**config.mk**
```make
export PLATFORM = asap7
export DESIGN_NAME = microaddress_sequencer_flat
export DESIGN_NICKNAME = d
export VERILOG_FILES = /design/src/rtl/microaddress_sequencer_if.sv /design/src/rtl/microaddress_sequencer.sv /design/src/flat_wrapper.sv
export SDC_FILE = /design/constraint.sdc
export NUM_CORES = 1
export LEC_CHECK = 0
export BUFFER_PORTS_ARGS = -buffer_cell BUFx2_ASAP7_75t_R
export CELL_PAD_IN_SITES_DETAIL_PLACEMENT = 0
export CELL_PAD_IN_SITES_GLOBAL_PLACEMENT = 1
export CORE_MARGIN = 1
export CORE_UTILIZATION = 43
export CORNER = WC
export CTS_CLUSTER_DIAMETER = 8
export DETAILED_ROUTE_END_ITERATION = 10
export PLACE_DENSITY_LB_ADDON = 0.1
export SLEW_MARGIN = 20
export SYNTH_ARGS = -nofsm -noshare
export SYNTH_HDL_FRONTEND = slang
export SYNTH_SLANG_ARGS = --single-unit
```
**constraint.sdc**
```tcl
# times in ps, capacitances in fF
create_clock -name clk -period 910 [get_ports clk]
set_input_delay 45.5 -clock clk [delete_from_list [all_inputs] [get_ports clk]]
set_output_delay 45.5 -clock clk [all_outputs]
set_load 1 [all_outputs]
```
**src/rtl/microaddress_sequencer_if.sv**
```systemverilog
// Bus between the next-state address selector / control register and the
// microaddress sequencer. master = selector side, slave = sequencer.
interface microaddress_sequencer_if #(
  parameter int unsigned ADDR_W = 7
);
  logic [1:0]        mux_select;
  logic [ADDR_W-1:0] enc_addr;
  logic [ADDR_W-1:0] cr_addr;
  logic              hold;
  logic              call;
  logic              ret;
  logic [ADDR_W-1:0] upc;
  logic [ADDR_W-1:0] incr_addr;
  logic              stk_err;

  modport master (
    output mux_select, enc_addr, cr_addr, hold, call, ret,
    input  upc, incr_addr, stk_err
  );

  modport slave (
    input  mux_select, enc_addr, cr_addr, hold, call, ret,
    output upc, incr_addr, stk_err
  );
endinterface

```
**src/rtl/microaddress_sequencer.sv**
```systemverilog
// Microaddress sequencer: selects the next microinstruction address from
// encoder / fetch / control-register / incrementer sources and registers it
// as upc, with upc+1 kept in a separate incrementer register. A hold input
// freezes all state during memory wait states.
// Optional microsubroutine return stack enabled by defining USTACK_EN.
module microaddress_sequencer #(
  parameter int unsigned       ADDR_W      = 7,
  parameter logic [ADDR_W-1:0] FETCH_ADDR  = '0,
  parameter int unsigned       STACK_DEPTH = 4
) (
  input  logic                          clk,
  input  logic                          reset,
  microaddress_sequencer_if.slave       bus
);

  logic [ADDR_W-1:0] upc_q, upc_d;
  logic [ADDR_W-1:0] incr_q, incr_d;
  logic [ADDR_W-1:0] mux_addr;
  logic [ADDR_W-1:0] next_addr;

  // Source mux; any non-decoded select value falls back to the fetch address
  always_comb begin
    mux_addr = FETCH_ADDR;
    unique case (bus.mux_select)
      2'b00:   mux_addr = bus.enc_addr;
      2'b01:   mux_addr = FETCH_ADDR;
      2'b10:   mux_addr = bus.cr_addr;
      2'b11:   mux_addr = incr_q;
      default: mux_addr = FETCH_ADDR;
    endcase
  end

`ifdef USTACK_EN
  localparam int unsigned CNT_W = $clog2(STACK_DEPTH + 1);

  logic [STACK_DEPTH-1:0][ADDR_W-1:0] stk_q, stk_d;
  logic [CNT_W-1:0]                   cnt_q, cnt_d;
  logic                               err_q, err_d;
  logic [CNT_W-1:0]                   top_idx;
  logic [ADDR_W-1:0]                  top_val;
  logic                               do_call, do_ret, conflict;
  logic                               full, empty;

  assign do_call  = bus.call & ~bus.ret;
  assign do_ret   = bus.ret & ~bus.call;
  assign conflict = bus.call & bus.ret;
  assign full     = (cnt_q == CNT_W'(STACK_DEPTH));
  assign empty    = (cnt_q == '0);
  assign top_idx  = cnt_q - 1'b1;

  // Read the newest stack entry; loop select keeps index widths matched
  always_comb begin
    top_val = FETCH_ADDR;
    for (int i = 0; i < STACK_DEPTH; i++) begin
      if (CNT_W'(i) == top_idx) top_val = stk_q[i];
    end
  end

  // Next address: a valid return overrides the mux, an empty return goes to fetch
  always_comb begin
    next_addr = mux_addr;
    if (do_ret) next_addr = empty ? FETCH_ADDR : top_val;
  end

  // Stack push/pop and sticky error; everything frozen under hold
  always_comb begin
    stk_d = stk_q;
    cnt_d = cnt_q;
    err_d = err_q;
    if (!bus.hold) begin
      if (conflict) begin
        err_d = 1'b1;
      end else if (do_call) begin
        if (full) begin
          err_d = 1'b1;
        end else begin
          for (int i = 0; i < STACK_DEPTH; i++) begin
            if (CNT_W'(i) == cnt_q) stk_d[i] = incr_q;
          end
          cnt_d = cnt_q + 1'b1;
        end
      end else if (do_ret) begin
        if (empty) err_d = 1'b1;
        else       cnt_d = cnt_q - 1'b1;
      end
    end
  end

  // Stack state registers
  always_ff @(posedge clk or posedge reset) begin
    if (reset) begin
      stk_q <= '0;
      cnt_q <= '0;
      err_q <= 1'b0;
    end else begin
      stk_q <= stk_d;
      cnt_q <= cnt_d;
      err_q <= err_d;
    end
  end

  assign bus.stk_err = err_q;
`else
  // Stack removed: call/ret have no effect and the error flag is constant
  localparam int unsigned UNUSED_DEPTH = STACK_DEPTH;
  logic unused_stack_ctl;
  assign unused_stack_ctl = bus.call ^ bus.ret;

  // Next address comes straight from the mux
  always_comb begin
    next_addr = mux_addr;
  end

  assign bus.stk_err = 1'b0;
`endif

  // Address and incrementer update; hold keeps both registers
  always_comb begin
    upc_d  = upc_q;
    incr_d = incr_q;
    if (!bus.hold) begin
      upc_d  = next_addr;
      incr_d = next_addr + ADDR_W'(1);
    end
  end

  // upc / incrementer registers, reset to the fetch state
  always_ff @(posedge clk or posedge reset) begin
    if (reset) begin
      upc_q  <= FETCH_ADDR;
      incr_q <= FETCH_ADDR + ADDR_W'(1);
    end else begin
      upc_q  <= upc_d;
      incr_q <= incr_d;
    end
  end

  assign bus.upc       = upc_q;
  assign bus.incr_addr = incr_q;

endmodule

```
**src/flat_wrapper.sv**
```systemverilog
// flat-port wrapper written by rule: the top's interface ports become plain ports
module microaddress_sequencer_flat 
#(
  parameter int unsigned       ADDR_W      = 7,
  parameter logic [ADDR_W-1:0] FETCH_ADDR  = '0,
  parameter int unsigned       STACK_DEPTH = 4
)
  (clk, reset, bus_mux_select, bus_enc_addr, bus_cr_addr, bus_hold, bus_call, bus_ret, bus_upc, bus_incr_addr, bus_stk_err);
  microaddress_sequencer_if #(.ADDR_W(ADDR_W)) bus_i ();
  input  logic clk;
  input  logic reset;
  input wire logic [$bits(bus_i.mux_select)-1:0] bus_mux_select;
  input wire logic [$bits(bus_i.enc_addr)-1:0] bus_enc_addr;
  input wire logic [$bits(bus_i.cr_addr)-1:0] bus_cr_addr;
  input wire logic [$bits(bus_i.hold)-1:0] bus_hold;
  input wire logic [$bits(bus_i.call)-1:0] bus_call;
  input wire logic [$bits(bus_i.ret)-1:0] bus_ret;
  output wire logic [$bits(bus_i.upc)-1:0] bus_upc;
  output wire logic [$bits(bus_i.incr_addr)-1:0] bus_incr_addr;
  output wire logic [$bits(bus_i.stk_err)-1:0] bus_stk_err;
  assign bus_i.mux_select = bus_mux_select;
  assign bus_i.enc_addr = bus_enc_addr;
  assign bus_i.cr_addr = bus_cr_addr;
  assign bus_i.hold = bus_hold;
  assign bus_i.call = bus_call;
  assign bus_i.ret = bus_ret;
  assign bus_upc = bus_i.upc;
  assign bus_incr_addr = bus_i.incr_addr;
  assign bus_stk_err = bus_i.stk_err;
  microaddress_sequencer #(.ADDR_W(ADDR_W), .FETCH_ADDR(FETCH_ADDR), .STACK_DEPTH(STACK_DEPTH)) u_core (.clk(clk), .reset(reset), .bus(bus_i));
endmodule
```
=== After elaboration in Yosys (flattened, before gate mapping) ===
Cells that the tools add are included.

* Register bits after elaboration: 14
* Bits in latches: 0
* Bits in writable memories: 0
* ROM bits: 0
* Input bits: 21
* Output and inout port bits: 15
* Word-level logic and storage cells: 8
* Memories kept: 0

* Add/subtract/negate cells: 1
* $mul: 0
* Divide/modulo/power cells: 0
* Order comparisons: 0
* Equal/unequal tests: 3
* Shift operators: 0
* Multiplexer cells: 1
* Bitwise operators: 0
* Reduce and logical (&&, ||, !) cells: 1

{| class="wikitable"
|+ Operator list
! operator !! number
|-
| 7-bit one-hot mux with 4 select lines || 1
|-
| 7-bit by 1-bit adder with 7-bit output, second input constant || 1
|-
| 2-bit == test, second input constant || 2
|-
| 2-bit by 1-bit == test with 1-bit output, second input constant || 1
|-
| 2-bit zero test || 1
|}

=== Logic depth before layout (Yosys ltp) ===
* Depth in word-level cells: 3
* Depth in mapped cells: 7
* Depth with buffers taken out: 6

=== Least setup slack after synthesis ===
OpenSTA, ideal clock, no wires.

* Kind: input to register
* Start point: input port bus_mux_select[0]
* End point: register u_core.incr_q[3], in the netlist u_core.bus.incr_addr[3]
* Setup time: 39.6 ps
* Arrival: 325.8 ps
* Required time: 870.4 ps
* Path slack: 544.6 ps
* Stages on the path: 7
* Path buffers: 1
* Cells stage by stage: BUFx6f > OR2x2 > OA211x2 > AOI21x1 > AOI221x1 > AO21x1 > OAI22x1

* Longest elaborated chain between the ends: 3

{| class="wikitable"
|+ Ends and longest elaborated chain
! element !! RTL line !! source
|-
| start, declared || flat_wrapper.sv:12 || <nowiki>input wire logic [$bits(bus_i.mux_select)-1:0] bus_mux_select;</nowiki>
|-
| 2-bit == test (tied with other cells) || microaddress_sequencer.sv:24 || <nowiki>unique case (bus.mux_select)</nowiki>
|-
| 7-bit one-hot mux with 4 select lines * || microaddress_sequencer.sv:24 ||
|-
| 7-bit by 1-bit adder with 7-bit output * || microaddress_sequencer.sv:123 || <nowiki>incr_d = next_addr + ADDR_W'(1);</nowiki>
|-
| end signal, assigned || microaddress_sequencer.sv:131 || <nowiki>incr_q <= FETCH_ADDR + ADDR_W'(1);</nowiki>
|-
| end signal, assigned || microaddress_sequencer.sv:134 || <nowiki>incr_q <= incr_d;</nowiki>
|-
| end, declared || microaddress_sequencer.sv:17 || <nowiki>logic [ADDR_W-1:0] incr_q, incr_d;</nowiki>
|}

Mark *: on every way between the ends. The rest lies on a longest branch, timed or not.
A chain may end at the register's enable or synchronous reset.

=== Worst setup path in the final report ===
* Start point: register u_core.incr_q[0], in the netlist u_core.bus.incr_addr[0]
* End point: register u_core.incr_q[3], in the netlist u_core.bus.incr_addr[3]

* Longest elaborated chain between the ends: 2

{| class="wikitable"
|+ Ends and longest elaborated chain
! element !! RTL line
|-
| 7-bit one-hot mux with 4 select lines || microaddress_sequencer.sv:24
|-
| 7-bit by 1-bit adder with 7-bit output || microaddress_sequencer.sv:123
|}

Every way passes these cells.

==> out/metrics.cfg <==
[setup_path]
cp_top_family=compound AO/OA/AOI/OAI gates
worstSetupStartpoint=u_core.bus.incr_addr[0]
cpPeakStageDelay_ps=86
cp_cell_sequence=INVx1 > OA211x2 > AOI21x1 > AOI221x1 > AO21x1 > OAI22x1
ff2ff_path_depth=6
cp-start-kind=flip-flop
cp.arrival_ps=409
path_depth=6
slowest_stage=DFFASRHQNx1
reg2reg_to=u_core.bus.incr_addr[3]
cp.required_ps=938
path_buf_inv=1
cp-end-kind=flip-flop
reg2reg_slack_ps=529
endpoint=u_core.bus.incr_addr[3]
crit_fanout=5
r2r_start=u_core.bus.incr_addr[0]
critical_path_class=flip-flop to flip-flop

[global_routing]
gr-total-overflow=0
grt_pass1_vias=989
grt_max_degree=23
grt_first_pass_wirelength_um=448
grt_use_total=0.0580

[timing]
fin_hold_ws_ps=24.1
setup_violations=0
setup_tns_ps=0
finalCritPeriodShare=0.419
post-route-min-period_ps=381
worst_clock_skew_ps=5.01
slew_viol_final=0
final-hold-violation-count=0
worstMarginPinSlew_ps=192
slew_headroom=0.399
rsz0062_at_grt=false
fmax_ghz=2.62

[hold_path]
hp-class=input port to async pin

[yosys]
yosysUniqueCellTypes=26
ys_seq_area_frac=0.357
syn-cell-area_um2=14.9
yosys_register_bits=14
synth_area_per_cell_um2=0.133
yosys_warnings=1
syn-instance-count=112

[layout]
final_util=0.566
fin_nets=178
num_antenna_cells=0
syn2layout_area_growth_pct=25.8
drive_above_1_share=0.452
n_fill_cell=186

[floorplanning]
dieArea_um2=62.1
pin_count=36
start_util=0.450
die_h_um=7.88
rows=21
coreArea_um2=33.1
fp.dieW_um=7.88

[cts]
clkLatencyLatePin_ps=62
clock-sinks=14
htree_num_levels=1
cts_made_buffers=3
cts_resized=0
cts_max_path_buffers=2
clk_pin_slew_ps=38
cts_tree=done
cts_setup_buffers=0
cts-root-buf=BUFx2
holdBufCountCts=0

[flow_run]
cap_violations=0

[power_and_ir_drop]
comb_power_share=0.392
p_per_area_mw_per_mm2=1910
p_sw_mw=0.0123
pwr-share-clk=0.196
cellLeakagePower_nw=165
max-vdd-ir-drop_mv=1.19
p_int_mw=0.0232
switching_share=0.345
p_seq_frac=0.411
total_power_mw=0.0357

[detailed_routing]
wl_m2_um=114
drtIter0Drc=2
via_per_inst=5.55
first_pass_iters=2
drc=0
wl_m3_um=109
ant_nets=0
wl_per_cell_um=1.38
dr_wl_m4_um=29
routed_wl_um=272
vias=1094

[placed_design]
io_buffers=32
place_hpwl_um=224
place.gp.congestion=0.493

[status]
status=complete, no violations

power by group through the flow:
| stage | registers (mW) | clock network, mW | logic [mW] |
|---|---|---|---|
| floorplan | 0.0148 | 0 | 0.0105 |
| global placement | 0.0150 | 0 | 0.0140 |
| detailed placement | 0.0150 | 0 | 0.0141 |
| CTS | 0.0147 | 0.00714 | 0.0141 |
| global route | 0.0147 | 0.00770 | 0.0149 |
| finish | 0.0147 | 0.00700 | 0.0140 |
how the worst min path moves through the flow:
stage / slack, ps / cells after the start / to / startpoint
finish: 24 / 2 / u_core.bus.incr_addr[2] / reset
global placement: 83 / 1 / u_core.bus.upc[0] / u_core.bus.upc[0]
global route: 26 / 2 / u_core.bus.incr_addr[2] / reset
CTS: 26 / 2 / u_core.bus.incr_addr[2] / reset
floorplan: 63 / 1 / u_core.bus.incr_addr[1] / reset
detailed placement: 82 / 1 / u_core.bus.upc[0] / u_core.bus.upc[0]
metrics by stage:
stage                     instances  instance area (um^2)  setup WS [ps]
after floorplan                 125                  15.4            545
after global placement          194                  18.5            496
after detailed placement        194                  18.5            495
after CTS                       197                  18.7            530
after global routing            197                  18.7            516
final                           197                  18.7            529
worst register-to-register path, stage by stage (launching register included):
cell	delay, ps
DFFASRHQNx1	86
INVx1	21
OA211x2	53
AOI21x1	39
AOI221x1	66
AO21x1	58
OAI22x1	24
cells by family after synthesis:
logic type	Yosys count	synth area share
xor+xnor	2	0.0216
simple gates	37	0.224
flops	14	0.357
buf+inv	22	0.0843
compound gates	35	0.308
other cells	2	0.00588
synthesized netlist by cell type:
library cell	count	area [um^2]
OR2x2	1	0.0875
AO31x2	4	0.933
AOI221x1	1	0.204
TIELOx1	1	0.0437
BUFx2	3	0.219
XNOR2x2	2	0.321
AOI21x1	5	0.583
OR4x1	1	0.102
AO221x1	1	0.146
NOR2x2	1	0.146
OAI22x1	1	0.146
OR3x1	1	0.0875
OA21x2	7	0.714
BUFx6f	2	0.292
NAND2x1	13	1.14
DFFASRHQNx1	14	5.31
AND4x1	1	0.102
AO22x1	1	0.131
TIEHIx1	1	0.0437
OAI21x1	5	0.583
INVx1	17	0.744
AOI22x1	1	0.146
AO21x1	6	0.525
OA211x2	1	0.117
AND2x2	19	1.66
AOI211x1	2	0.350
layout make-up:
class	count	area (um^2)	share of cell area
Inverter	17	0.744	0.0398
Tie cell	15	0.656	0.0351
Timing Repair Buffer	32	2.33	0.125
Tap cell	42	1.22	0.0655
Clock buffer	3	0.219	0.0117
Sequential cell	14	5.31	0.284
Multi-Input combinational cell	74	8.22	0.440
registers in the layout, summed over array words and instances (netlist names):
name and count:
u_core.bus.incr_addr 7, u_core.bus.upc 7
layer usage:
metal	track usage	up-vias	part of all wire
M1	-	437	-
M2	0.137	571	0.42
M3	0.0995	67	0.40
M4	0.0271	19	0.11
M5	0.0252	0	0.066
M6	0	0	0
M7	0	-	0
layout by cell type (no fill, tap or decap):
cell type / count
AND2x2: 19
AND4x1: 1
AO21x1: 6
AO221x1: 1
AO22x1: 1
AO31x2: 4
AOI211x1: 2
AOI21x1: 5
AOI221x1: 1
AOI22x1: 1
BUFx2: 35
DFFASRHQNx1: 14
INVx1: 17
NAND2x1: 13
NOR2x2: 1
OA211x2: 1
OA21x2: 7
OAI21x1: 5
OAI22x1: 1
OR2x2: 1
OR3x1: 1
OR4x1: 1
TIEHIx1: 14
TIELOx1: 1
XNOR2x2: 2
Power figures use the tool's default switching activity.
